**src/rtl/kbd_pkg.sv**
```systemverilog
// kbd_pkg: shared FSM states and constants for the keystroke FIFO
package kbd_pkg;
    typedef enum logic [1:0] {IDLE, ACK, WAIT_LOW} kbd_state_e;
    localparam int KBD_DEFAULT_DEPTH_LOG2 = 4;
    localparam logic [7:0] KBD_EMPTY_DATA = 8'h00;
endpackage

```
**src/rtl/kbd_ack_sync.sv**
```systemverilog
// kbd_ack_sync: 2-flop synchronizer plus rising-edge detector for clk_cpu strobes
module kbd_ack_sync (
    input  logic clk,
    input  logic rst,
    input  logic async_in,
    output logic pulse
);
    logic [2:0] s;
    always_ff @(posedge clk or posedge rst) begin
        if (rst) s <= '0;
        else     s <= {s[1:0], async_in};
    end
    assign pulse = s[1] & ~s[2];
endmodule

```
**src/rtl/kbd_fifo.sv**
```systemverilog
// kbd_fifo: keystroke FIFO between ps2_drv and the CPU keyboard interrupt
// Define KBD_FIFO_OVERWRITE_EN to drop the oldest key instead of back-pressuring when full.
module kbd_fifo
    import kbd_pkg::*;
#(
    parameter int DEPTH_LOG2 = KBD_DEFAULT_DEPTH_LOG2
) (
    input  logic                  clk,
    input  logic                  rst,
    input  logic                  in_req,
    input  logic [7:0]            in_data,
    output logic                  in_ack,
    output logic                  out_int,
    output logic [7:0]            out_data,
    input  logic                  out_ack,
    output logic [DEPTH_LOG2:0]   count,
    output logic                  overflow
);
    localparam int DEPTH = 1 << DEPTH_LOG2;
    localparam logic [DEPTH_LOG2:0] FULL_CNT = (DEPTH_LOG2 + 1)'(DEPTH);

    logic [7:0]            mem [DEPTH];
    logic [DEPTH_LOG2-1:0] wr_ptr, rd_ptr;
    kbd_state_e            state, state_nx;
    logic                  full, empty, push_ok, push, pop_edge, pop, drop;

    kbd_ack_sync u_ack_sync (
        .clk      (clk),
        .rst      (rst),
        .async_in (out_ack),
        .pulse    (pop_edge)
    );

    assign full  = count == FULL_CNT;
    assign empty = count == '0;
    assign pop   = pop_edge & ~empty;

`ifdef KBD_FIFO_OVERWRITE_EN
    assign push_ok = 1'b1;
    assign drop    = push & full & ~pop;
    always_ff @(posedge clk or posedge rst) begin
        if (rst)       overflow <= 1'b0;
        else if (drop) overflow <= 1'b1;
    end
`else
    assign push_ok  = ~full;
    assign drop     = 1'b0;
    assign overflow = 1'b0;
`endif

    always_comb begin
        push     = state == IDLE && in_req && push_ok;
        state_nx = push ? ACK :
                   state == ACK ? WAIT_LOW :
                   (state == WAIT_LOW && !in_req) ? IDLE : state;
    end

    always_ff @(posedge clk or posedge rst) begin
        if (rst) state <= IDLE;
        else     state <= state_nx;
    end

    // A drop keeps count at full: the write replaces the entry the read pointer skips.
    always_ff @(posedge clk or posedge rst) begin
        if (rst) begin
            wr_ptr <= '0;
            rd_ptr <= '0;
            count  <= '0;
        end else begin
            if (push)        wr_ptr <= wr_ptr + 1'b1;
            if (pop | drop)  rd_ptr <= rd_ptr + 1'b1;
            if (push & ~pop & ~drop) count <= count + 1'b1;
            else if (pop & ~push)    count <= count - 1'b1;
        end
    end

    always_ff @(posedge clk) begin
        if (push) mem[wr_ptr] <= in_data;
    end

    assign in_ack   = state == ACK;
    assign out_int  = ~empty;
    assign out_data = empty ? KBD_EMPTY_DATA : mem[rd_ptr];
endmodule

```
**config.mk**
```make
export PLATFORM = asap7
export DESIGN_NAME = kbd_fifo
export DESIGN_NICKNAME = d
export VERILOG_FILES = /design/src/rtl/kbd_pkg.sv /design/src/rtl/kbd_ack_sync.sv /design/src/rtl/kbd_fifo.sv
export SDC_FILE = /design/constraint.sdc
export NUM_CORES = 1
export LEC_CHECK = 0
export ABC_CLOCK_PERIOD_IN_PS = 960
export CORE_MARGIN = 0.5
export CORE_UTILIZATION = 40
export CORNER = TC
export CTS_BUF_LIST = BUFx16f_ASAP7_75t_R
export DETAILED_ROUTE_END_ITERATION = 7
export DONT_BUFFER_PORTS = 1
export PLACE_DENSITY_LB_ADDON = 0.3
export SLEW_MARGIN = 10
export SYNTH_ARGS = -nofsm -noshare
export SYNTH_HDL_FRONTEND = slang
export SYNTH_HIERARCHICAL = 1
export SYNTH_MINIMUM_KEEP_SIZE = 0
export SYNTH_SLANG_ARGS = --single-unit
```
**constraint.sdc**
```tcl
# times in ps, capacitances in fF
create_clock -name clk -period 960 [get_ports clk]
set_input_delay 96 -clock clk [delete_from_list [all_inputs] [get_ports clk]]
set_output_delay 96 -clock clk [all_outputs]
set_load 2 [all_outputs]
```
**asap7_excerpts/config.mk**
```make
# Excerpt of asap7/config.mk
# The design's config.mk overrides what is set with ?=.
export DONT_USE_CELLS          = *x1p*_ASAP7* *xp*_ASAP7*
export DONT_USE_CELLS          += SDF* ICG*
export IO_PLACER_H             ?= M4
export IO_PLACER_V             ?= M5
export PLACE_DENSITY ?= 0.60
export MIN_ROUTING_LAYER       ?= M2
export MIN_CLK_ROUTING_LAYER   ?= M4
export MAX_ROUTING_LAYER       ?= M7
```
**asap7_excerpts/tech.lef**
```lef
# Excerpt of asap7/lef/asap7_tech_1x_201209.lef
LAYER M2
  TYPE ROUTING ;
  DIRECTION HORIZONTAL ;
  WIDTH 0.018 ;
  PITCH 0.045 0.036 ;
END M2
LAYER M3
  TYPE ROUTING ;
  DIRECTION VERTICAL ;
  PITCH 0.036 ;
  WIDTH 0.018 ;
END M3
LAYER M4
  TYPE ROUTING ;
  DIRECTION HORIZONTAL ;
  PITCH 0.048 ;
  WIDTH 0.024 ;
END M4
LAYER M5
  TYPE ROUTING ;
  DIRECTION VERTICAL ;
  PITCH 0.048 ;
  WIDTH 0.024 ;
END M5
LAYER M6
  TYPE ROUTING ;
  DIRECTION HORIZONTAL ;
  PITCH 0.064 ;
  WIDTH 0.032 ;
END M6
LAYER M7
  TYPE ROUTING ;
  DIRECTION VERTICAL ;
  PITCH 0.064 ;
  WIDTH 0.032 ;
  TYPE ROUTING ;
  DIRECTION VERTICAL ;
END M7
# Excerpt of asap7/lef/asap7sc7p5t_28_R_1x_220121a.lef
SITE asap7sc7p5t
  CLASS CORE ;
  SIZE 0.054 BY 0.270 ;
END asap7sc7p5t
```
**asap7_excerpts/setRC.tcl**
```tcl
# Excerpt of asap7/setRC.tcl
# Resistance in kohm and capacitance in fF, per um of wire. Final timing uses extracted values instead.
set_layer_rc -layer M2 -resistance 4.62311E-02 -capacitance 1.84542E-01
set_layer_rc -layer M3 -resistance 3.63251E-02 -capacitance 1.53955E-01
set_layer_rc -layer M4 -resistance 2.03083E-02 -capacitance 1.89434E-01
set_layer_rc -layer M5 -resistance 1.93005E-02 -capacitance 1.71593E-01
set_layer_rc -layer M6 -resistance 1.18619E-02 -capacitance 1.76146E-01
set_layer_rc -layer M7 -resistance 1.25311E-02 -capacitance 1.47030E-01
set_wire_rc -signal -resistance 3.23151E-02 -capacitance 1.73323E-01
set_wire_rc -clock -resistance 5.13971E-02 -capacitance 1.44549E-01
```
**asap7_excerpts/cells.lib**
```liberty
/* An excerpt, not the whole library; the values are those that the flow read. It holds, for a
   selection of cell families, the type with the most instances after synthesis. Some cells of the
   worst setup path after synthesis are included. Delay tables are given for some arcs of that path,
   cut to the rows and columns near its slews and loads. Of an arc's conditions, only those that set
   its delay on the path are kept. The other tables are samples, cut to their first index points.
   Units and nominal conditions, the same in each file, are given once. Other cells, attributes and
   tables are omitted. */
/* asap7/lib/NLDM/asap7sc7p5t_AO_RVT_TT_nldm_211120.lib.gz */
library (asap7sc7p5t_AO_RVT_TT_nldm_211120) {
  delay_model : table_lookup;
  capacitive_load_unit (1,ff);
  leakage_power_unit : "1pW";
  time_unit : "1ps";
  voltage_unit : "1V";
  input_threshold_pct_fall : 50;
  input_threshold_pct_rise : 50;
  nom_temperature : 25;
  nom_voltage : 0.7;
  output_threshold_pct_fall : 50;
  output_threshold_pct_rise : 50;
  slew_lower_threshold_pct_fall : 10;
  slew_lower_threshold_pct_rise : 10;
  slew_upper_threshold_pct_fall : 90;
  slew_upper_threshold_pct_rise : 90;
  operating_conditions (PVT_0P7V_25C) {
    process : 1;
    temperature : 25;
    voltage : 0.7;
  }
  lu_table_template (delay_template_7x7_x1) {
    variable_1 : input_net_transition;
    variable_2 : total_output_net_capacitance;
  }
  cell (AO21x1_ASAP7_75t_R) {
    area : 0.08748;
    leakage_power () {
      value : 121.333;
    }
    pin (Y) {
      direction : output;
      function : "(A1 * A2) + (B)";
      max_capacitance : 46.08;
    }
    pin (A1) {
      direction : input;
      capacitance : 0.556025;
      rise_capacitance : 0.556025;
      fall_capacitance : 0.547479;
    }
    pin (A2) {
      direction : input;
      capacitance : 0.57002;
      rise_capacitance : 0.57002;
      fall_capacitance : 0.56961;
    }
    pin (B) {
      direction : input;
      capacitance : 0.570737;
      rise_capacitance : 0.56451;
      fall_capacitance : 0.570737;
    }
  }
  cell (AO32x1_ASAP7_75t_R) {
    area : 0.11664;
    pin (Y) {
      direction : output;
      function : "(A1 * A2 * A3) + (B1 * B2)";
      max_capacitance : 46.08;
      timing () {
        related_pin : "A3";
        timing_sense : positive_unate;
        timing_type : combinational;
        when : "(A1 * A2 * B1 * !B2)";
        cell_fall (delay_template_7x7_x1) {
          index_1 ("10, 20");
          index_2 ("0.72, 1.44");
          values ( \
            "31.2542, 34.6926", \
            "33.9202, 37.3671" \
          );
        }
      }
    }
    pin (A1) {
      direction : input;
      capacitance : 0.502399;
      rise_capacitance : 0.498511;
      fall_capacitance : 0.502399;
    }
    pin (A2) {
      direction : input;
      capacitance : 0.416872;
      rise_capacitance : 0.416872;
      fall_capacitance : 0.413182;
    }
    pin (A3) {
      direction : input;
      capacitance : 0.465327;
      rise_capacitance : 0.465327;
      fall_capacitance : 0.461051;
    }
    pin (B1) {
      direction : input;
      capacitance : 0.443051;
      rise_capacitance : 0.443051;
      fall_capacitance : 0.443037;
    }
    pin (B2) {
      direction : input;
      capacitance : 0.401133;
      rise_capacitance : 0.401133;
      fall_capacitance : 0.395474;
    }
  }
}
/* asap7/lib/NLDM/asap7sc7p5t_INVBUF_RVT_TT_nldm_220122.lib.gz */
library (asap7sc7p5t_INVBUF_RVT_TT_nldm_211120) {
  lu_table_template (delay_template_7x7_x1) {
    variable_1 : input_net_transition;
    variable_2 : total_output_net_capacitance;
  }
  cell (BUFx6f_ASAP7_75t_R) {
    area : 0.1458;
    pin (Y) {
      direction : output;
      function : "A";
      max_capacitance : 184.32;
      timing () {
        related_pin : "A";
        timing_sense : positive_unate;
        timing_type : combinational;
        cell_fall (delay_template_7x7_x1) {
          index_1 ("20, 40");
          index_2 ("5.76, 11.52, 23.04");
          values ( \
            "23.4789, 27.2467, 33.9522", \
            "29.6023, 33.501, 40.2615" \
          );
        }
      }
    }
    pin (A) {
      direction : input;
      capacitance : 1.20287;
      rise_capacitance : 1.20169;
      fall_capacitance : 1.20287;
    }
  }
}
/* asap7/lib/NLDM/asap7sc7p5t_SEQ_RVT_TT_nldm_220123.lib */
library (asap7sc7p5t_SEQ_RVT_TT_nldm_220123) {
  power_lut_template (passive_power_template_7x1) {
    variable_1 : input_transition_time;
  }
  cell (DFFHQNx1_ASAP7_75t_R) {
    area : 0.2916;
    leakage_power () {
      value : 229.737;
    }
    pin (QN) {
      direction : output;
      function : "IQN";
      max_capacitance : 46.08;
    }
    pin (CLK) {
      direction : input;
      capacitance : 0.474736;
      rise_capacitance : 0.474467;
      fall_capacitance : 0.474736;
      internal_power () {
        when : "(!D * !QN)";
        fall_power (passive_power_template_7x1) {
          index_1 ("5, 10");
          values ( \
            "0.573837, 0.570405" \
          );
        }
      }
    }
    pin (D) {
      direction : input;
      capacitance : 0.558822;
      rise_capacitance : 0.558822;
      fall_capacitance : 0.555706;
    }
    ff (IQN,IQNN) {
      clocked_on : "CLK";
      next_state : "!D";
    }
  }
}
/* asap7/lib/NLDM/asap7sc7p5t_SIMPLE_RVT_TT_nldm_211120.lib.gz */
library (asap7sc7p5t_SIMPLE_RVT_TT_nldm_211120) {
  lu_table_template (delay_template_7x7_x1) {
    variable_1 : input_net_transition;
    variable_2 : total_output_net_capacitance;
  }
  cell (AND2x4_ASAP7_75t_R) {
    area : 0.1458;
    pin (Y) {
      direction : output;
      function : "(A * B)";
      max_capacitance : 184.32;
      timing () {
        related_pin : "A";
        timing_sense : positive_unate;
        timing_type : combinational;
        cell_fall (delay_template_7x7_x1) {
          index_1 ("10, 20");
          index_2 ("2.88, 5.76");
          values ( \
            "21.0385, 24.1266", \
            "24.7494, 27.8549" \
          );
        }
      }
    }
    pin (A) {
      direction : input;
      capacitance : 1.02282;
      rise_capacitance : 1.02282;
      fall_capacitance : 1.00014;
    }
    pin (B) {
      direction : input;
      capacitance : 0.986417;
      rise_capacitance : 0.98545;
      fall_capacitance : 0.986417;
    }
  }
  cell (FAx1_ASAP7_75t_R) {
    area : 0.20412;
    pin (CON) {
      direction : output;
      function : "(!A * !B) + (!A * !CI) + (!B * !CI)";
      max_capacitance : 46.08;
      timing () {
        related_pin : "CI";
        timing_sense : negative_unate;
        timing_type : combinational;
        when : "(!A * B)";
        cell_rise (delay_template_7x7_x1) {
          index_1 ("10, 20, 40");
          index_2 ("0.72, 1.44, 2.88");
          values ( \
            "20.0723, 25.8776, 37.3081", \
            "23.0903, 28.9828, 40.3977", \
            "29.4827, 35.5839, 47.0042" \
          );
        }
      }
    }
    pin (SN) {
      direction : output;
      function : "(A * B * !CI) + (A * !B * CI) + (!A * B * CI) + (!A * !B * !CI)";
      max_capacitance : 46.08;
    }
    pin (A) {
      direction : input;
      capacitance : 1.82696;
      rise_capacitance : 1.82329;
      fall_capacitance : 1.82696;
    }
    pin (B) {
      direction : input;
      capacitance : 1.99671;
      rise_capacitance : 1.99586;
      fall_capacitance : 1.99671;
    }
    pin (CI) {
      direction : input;
      capacitance : 1.49446;
      rise_capacitance : 1.4923;
      fall_capacitance : 1.49446;
    }
  }
  cell (NAND2x1_ASAP7_75t_R) {
    area : 0.08748;
    leakage_power () {
      value : 91.2355;
    }
    pin (Y) {
      direction : output;
      function : "(!A) + (!B)";
      max_capacitance : 46.08;
    }
    pin (A) {
      direction : input;
      capacitance : 0.990183;
      rise_capacitance : 0.990183;
      fall_capacitance : 0.953971;
    }
    pin (B) {
      direction : input;
      capacitance : 0.990331;
      rise_capacitance : 0.988843;
      fall_capacitance : 0.990331;
    }
  }
  cell (NOR2x1_ASAP7_75t_R) {
    area : 0.08748;
    leakage_power () {
      value : 82.0628;
    }
    pin (Y) {
      direction : output;
      function : "(!A * !B)";
      max_capacitance : 46.08;
    }
    pin (A) {
      direction : input;
      capacitance : 1.00136;
      rise_capacitance : 0.963743;
      fall_capacitance : 1.00136;
    }
    pin (B) {
      direction : input;
      capacitance : 1.01718;
      rise_capacitance : 1.01718;
      fall_capacitance : 1.01471;
    }
  }
}
```
# == Word-level counts from Yosys, hierarchy flattened ==
# Memory sizes are Yosys's and may differ from the RTL's.
# Index checks and enable logic that the tools add are counted.
# totals
output_inout_bits,16
reg_bits,18
wordCells,38
ram_bits,128
mem_count,1
in_bits,12
# memory_table
name,depth,word_bits,rd,rd_ports_with_merged_regs,wr,line_no,rtl
mem,16,8,1,0,1,kbd_fifo.sv:22,logic [7:0] mem [DEPTH];
# classes
addsub,4
bitwise_logic,9
n_eq_ne,3
n_mux,8
n_reduce_logical,8
# op_table
op,count
2-to-1 mux 5 bit,2
"adder 4 x 1 -> 4 bit, second input constant",2
2-to-1 mux 8 bit,1
2-to-1 mux 2 bit,3
"adder 5 x 1 -> 5 bit, second input constant",1
"== test 5 bit, second input constant",1
zero test 5 bit,1
inverter 1 bit,5
"subtractor 5 x 1 -> 5 bit, second input constant",1
bitwise AND 1 bit,4
logical AND 1 bit,3
nonzero test 3 bit,1
"== test 2 x 1 -> 1 bit, second input constant",1
"== test 2 bit, second input constant",1
zero test 2 bit,1
2-to-1 mux 1 bit,2
nonzero test 2 bit,1
zero test 1 bit,1

# == Longest topological paths before layout ==
# logic_depth
word_depth,7
ltp_mapped,10
mapped_depth_nobuf,10

# == Cells and area by module ==
# Netlist, hierarchy kept.
# modules_own_cells
mod,seq_area_each_um2,area_per_inst_um2,cells_per_inst,n_inst
kbd_fifo,43.011,101.900,792,1
kbd_ack_sync,1.137,1.502,8,1

# == Worst setup path before layout ==
# OpenSTA, ideal clock, no wires.
# synth_path
path_kind,register -> register
startpoint,register count[2]
endpoint,register count[3]
path_stages_with_launch,10
setup_ps,18.9
arrival_ps,332.1
path_buffers,1
period_less_slack_ps,351.0
path_slack_ps,609.0
cell_sequence,DFFASRHQNx1 AND4x2 AOI21x1 BUFx6f AND2x4 MAJx2 FAx1 NOR2x1 AO32x1 XNOR2x2
# synth_via
elab_chain_cells,6
elab_cells_between_ends,15
classes_between,add/sub: 2; eq/ne: 1; mux: 2; bitwise: 7; reduce/logical: 3
# synth_rtl
element,line_no,rtl
"start, declared",kbd_fifo.sv:16,"output logic [DEPTH_LOG2:0] count,"
"start signal, assigned",kbd_fifo.sv:72,if (push & ~pop & ~drop) count <= count + 1'b1;
"start signal, assigned",kbd_fifo.sv:73,else if (pop & ~push) count <= count - 1'b1;
branches (longest 6 deep; another with subtractor 5 x 1 -> 5 bit),-,
# Parallel ways; which one is timed is not known. The select of a mux whose other input is x is not followed.
# A chain may end at the register's enable or synchronous reset.

# == Final worst setup path ==
# layout_path
startpoint,register rd_ptr[1]
endpoint,output port out_data[3]
# layout_via
elab_chain_cells,2
# layout_rtl
element,line_no,rtl
"start, declared",kbd_fifo.sv:23,"logic [DEPTH_LOG2-1:0] wr_ptr, rd_ptr;"
"start signal, assigned",kbd_fifo.sv:71,if (pop | drop) rd_ptr <= rd_ptr + 1'b1;
memory (16 x 8 bit),-,
2-to-1 mux 8 bit,kbd_fifo.sv:83,assign out_data = empty ? KBD_EMPTY_DATA : mem[rd_ptr];
"end, declared",kbd_fifo.sv:14,"output logic [7:0] out_data,"
# Every way passes these cells.

# == Cells and area after synthesis, for the excerpt's cell types ==
# synth_cell_usage
lib_cell,count,total_area_um2
DFFHQNx1,128,37.325
NAND2x1,106,9.273
AO21x1,101,8.835
NOR2x1,93,8.136
BUFx6f,10,1.458
AND2x4,2,0.292
AO32x1,2,0.233
FAx1,1,0.204
types not in the excerpt (30),357,37.646
total,800,103.401

# == Slew, load and delay along the worst setup path after synthesis ==
# OpenSTA, ideal clock, no wires.
# synth_launch
path_kind,register -> register
launch_clk_at_ps,0.0
# synth_path_arcs
lib_cell,pins,edges,in_slew_ps,load_cap_fF,arc_delay_ps,out_arrival_ps
DFFASRHQNx1,CLK to QN,rise to rise,0.0,5.09,74.1,74.1
AND4x2,A to Y,rise to rise,57.7,2.00,48.0,122.1
AOI21x1,A2 to Y,rise to fall,20.1,3.89,20.6,142.7
BUFx6f,A to Y,fall to fall,31.9,8.16,28.7,171.4
AND2x4,A to Y,fall to fall,14.6,4.36,24.3,195.8
MAJx2,C to Y,fall to fall,12.2,1.49,29.5,225.3
FAx1,CI to CON,fall to rise,13.1,1.36,26.2,251.5
NOR2x1,A to Y,rise to fall,49.5,0.46,18.1,269.7
AO32x1,A3 to Y,fall to fall,17.5,0.84,33.8,303.5
XNOR2x2,B to Y,fall to rise,12.9,0.56,28.6,332.1
# synth_capture
arrival_ps,332.1
t_required_ps,941.1
path_slack_ps,609.0

==> qor.yml <==
global_route:
  grtUsagem4: 0.0266
  grt_use_m2: 0.217
  grt_start_max_net_pins: 107
  overflow: 0
  grt_pass1_wl_um: 3100
  grt_pass1_vias: 5674
  top_usage_layer: "M2"
  grt.total_usage: 0.0874
  gr-usage-m3: 0.166
power_and_ir_drop:
  p_leak_nw: 85.8
  power_density_nw_per_um2: 9530
  cell_internal_pwr_mw: 0.693
  power_frac_clock: 0.224
  p_switching_mw: 0.341
  ir_drop_uv: 2440
  combPwrFrac: 0.386
  p_seq_frac: 0.390
  p_sw_frac: 0.329
synthesis:
  synth_cells: 800
  yosysWarnings: 33
  syn_avg_cell_area_um2: 0.129
  ys_seq_elements: 146
  synth_cell_type_count: 38
  synth_area_um2: 103
  synth_seq_area_share: 0.427
place:
  io_buffers: 0
  dp_hpwl_um: 1270
  gp_congestion: 0.549
routing:
  drt_iter0_drc: 177
  vias: 6557
  antenna_left: 0
  viasPerCell: 7.27
  wl_um: 2020
  drt-pass1-iter-count: 4
  drt-wirelength-per-cell_um: 2.24
  drc: 0
cts:
  root_buffer: "BUFx16f"
  numCtsBuffers: 17
  h-tree-depth: 4
  clockBufferDepth: 2
  clkLatencyLatePin_ps: 63
  post_cts_resized: 0
  cts_tree: "built"
  clkSinkCount: 146
  ctsHoldBuffers: 0
  clkSlewWorstSetupHoldPaths_ps: 13
  cts_setup_buffers: 0
sta:
  timing.final.crit_share: 0.616
  rsz0062_at_grt: "no"
  finalClockSkew_ps: 9.98
  slew_headroom: 0.231
  tns_ps: 0
  max_freq_ghz: 1.69
  tightest_slew_ps: 246
  period_needed_ps: 591
  drv_slew: 0
  hold_viol: 0
  finalSetupViolations: 0
layout:
  insertedDiodeCount: 0
  fill_cells: 1266
  nNetsFinal: 784
  multi_input_area_um2: 48.8
  ff_latch_area_um2: 44.1
  area_delta_synth_final_pct: 4.96
  drive_gt1_frac: 0.239
  post-route-util: 0.425
worst_hold_path:
  min_path_type: "in -> async"
run:
  cap_violations: 0
die:
  row_count: 59
  die_area_um2: 292
  core_area_um2: 255
  die_w_um: 17.1
  ioPinCount: 28
  die_h_um: 17.1
  start_util: 0.405
worst_setup_path:
  crit_type: "reg -> out"
  cp_data_required_time_ps: 864
  worst_ep_arrival_time_ps: 495
  cp-end-kind: "output pin"
  cp-start-kind: "register"
  critPathMaxFanout: 106
  ff2ff_path_depth: 8
outcome:
  status: "finished, final reports clean"
## layout by cell type, fill, tap and decap left out, types with 6 or more instances in the layout
master	count
AND4x2	6
NOR2x1	93
AO21x2	8
OA211x2	56
NAND2x1	106
AND3x1	9
AO21x1	101
BUFx16f	20
OR3x1	26
OA21x2	58
INVx1	83
XNOR2x2	9
DFFASRHQNx1	18
TIEHIx1	18
DFFHQNx1	128
## final timing paths
| check | startpoint | end | slack (ps) |
|---|---|---|---|
| max | rd_ptr[1] | out_data[3] | 369 |
| max in group asynchronous | rst | rd_ptr[2] | 880 |
| min in group clk | out_ack | u_ack_sync/s[0] | 18 |
| min reg2reg | u_ack_sync/s[0] | u_ack_sync/s[1] | 47 |
| min | rst | u_ack_sync/s[0] | 15 |
| max reg2reg | count[2] | count[3] | 569 |
## area by class of cell
cell class | instances | share of cell area
clock buffer | 20 | 0.0591
multi-input combinational | 501 | 0.450
tie | 19 | 0.00766
clock inverter | 12 | 0.00833
sequential | 146 | 0.407
timing repair buffer | 2 | 0.00215
inverter | 84 | 0.0344
tap | 118 | 0.0317
## flip-flops by register name (all words and copies together), names as in the netlist
| name | flops |
|---|---|
| count | 5 |
| mem | 128 |
| rd_ptr | 4 |
| state | 2 |
| u_ack_sync/s | 3 |
| wr_ptr | 4 |
## critical path, stage by stage, from the launching register on
cell and delay [ps]:
DFFASRHQNx1 144, BUFx6f 74, NOR2x1 39, AO21x1 31
AO21x1 24, OA21x2 25, AO21x1 30
## stage by stage
| stage | instance area (µm²) | worst slack (ps) | instances | hold WS, ps | total power, mW |
|---|---|---|---|---|---|
| 2_1_floorplan | 104 | 609 | 816 | 46.6 | 0.777 |
| 3_3_place_gp | 101 | 469 | 870 | 47.0 | 0.804 |
| 3_5_place_dp | 101 | 467 | 870 | 47.7 | 0.805 |
| 4_1_cts | 109 | 396 | 902 | 12.4 | 1.04 |
| 5_1_grt | 109 | 360 | 902 | 13.5 | 1.07 |
| 6_report | 109 | 369 | 902 | 15.4 | 1.03 |
## cell usage after synthesis
master	n	area share
AND2x2	4	0.0034
AND2x4	2	0.0028
AND3x1	9	0.0076
AND4x1	1	0.00099
AND4x2	6	0.0068
AND5x1	1	0.0011
AND5x2	4	0.011
AO21x1	101	0.085
AO21x2	8	0.0079
AO32x1	2	0.0023
AOI21x1	1	0.0011
BUFx12f	4	0.010
BUFx2	38	0.027
BUFx3	12	0.010
BUFx4f	2	0.0023
BUFx6f	10	0.014
DFFASRHQNx1	18	0.066
DFFHQNx1	128	0.36
FAx1	1	0.0020
INVx1	82	0.035
INVx2	1	0.00056
INVx4	1	0.00085
MAJx2	1	0.0013
NAND2x1	106	0.090
NAND3x1	1	0.0016
NOR2x1	93	0.079
OA211x2	56	0.063
OA21x2	58	0.057
OAI21x1	1	0.0011
OR2x2	2	0.0017
OR3x1	26	0.022
OR4x1	2	0.0020
OR4x2	1	0.0011
OR5x1	4	0.0045
TIEHIx1	2	0.00085
TIELOx1	1	0.00042
XNOR2x2	9	0.014
XOR2x2	1	0.0016
## routing by layer
layer  up-vias  share of wire  wire (µm)
M5           0          0.020         40
M6           0              0          0
M7           -              0          0
M3         263           0.48        962
M2        3700           0.43        863
M1        2550              -          -
M4          44          0.078        157
## logic make-up (layout without fill, tap and decap cells)
kind of cell	count (synthesis)	in the layout	synth area share
xor+xnor	10	10	0.0155
compound gates	227	227	0.218
other cells	3	19	0.00127
simple gates	262	262	0.235
flops	146	146	0.427
fa+ha+maj	2	2	0.00324
buf+inv	150	118	0.0995
## power by group through the flow
stage	registers [mW]	logic (mW)	clock network (mW)
floorplan	0.386	0.391	0
global placement	0.409	0.395	0
detailed placement	0.408	0.396	0
CTS	0.404	0.398	0.233
global route	0.410	0.418	0.239
finish	0.404	0.399	0.231
Note: power is estimated with default switching activity, not from simulation.
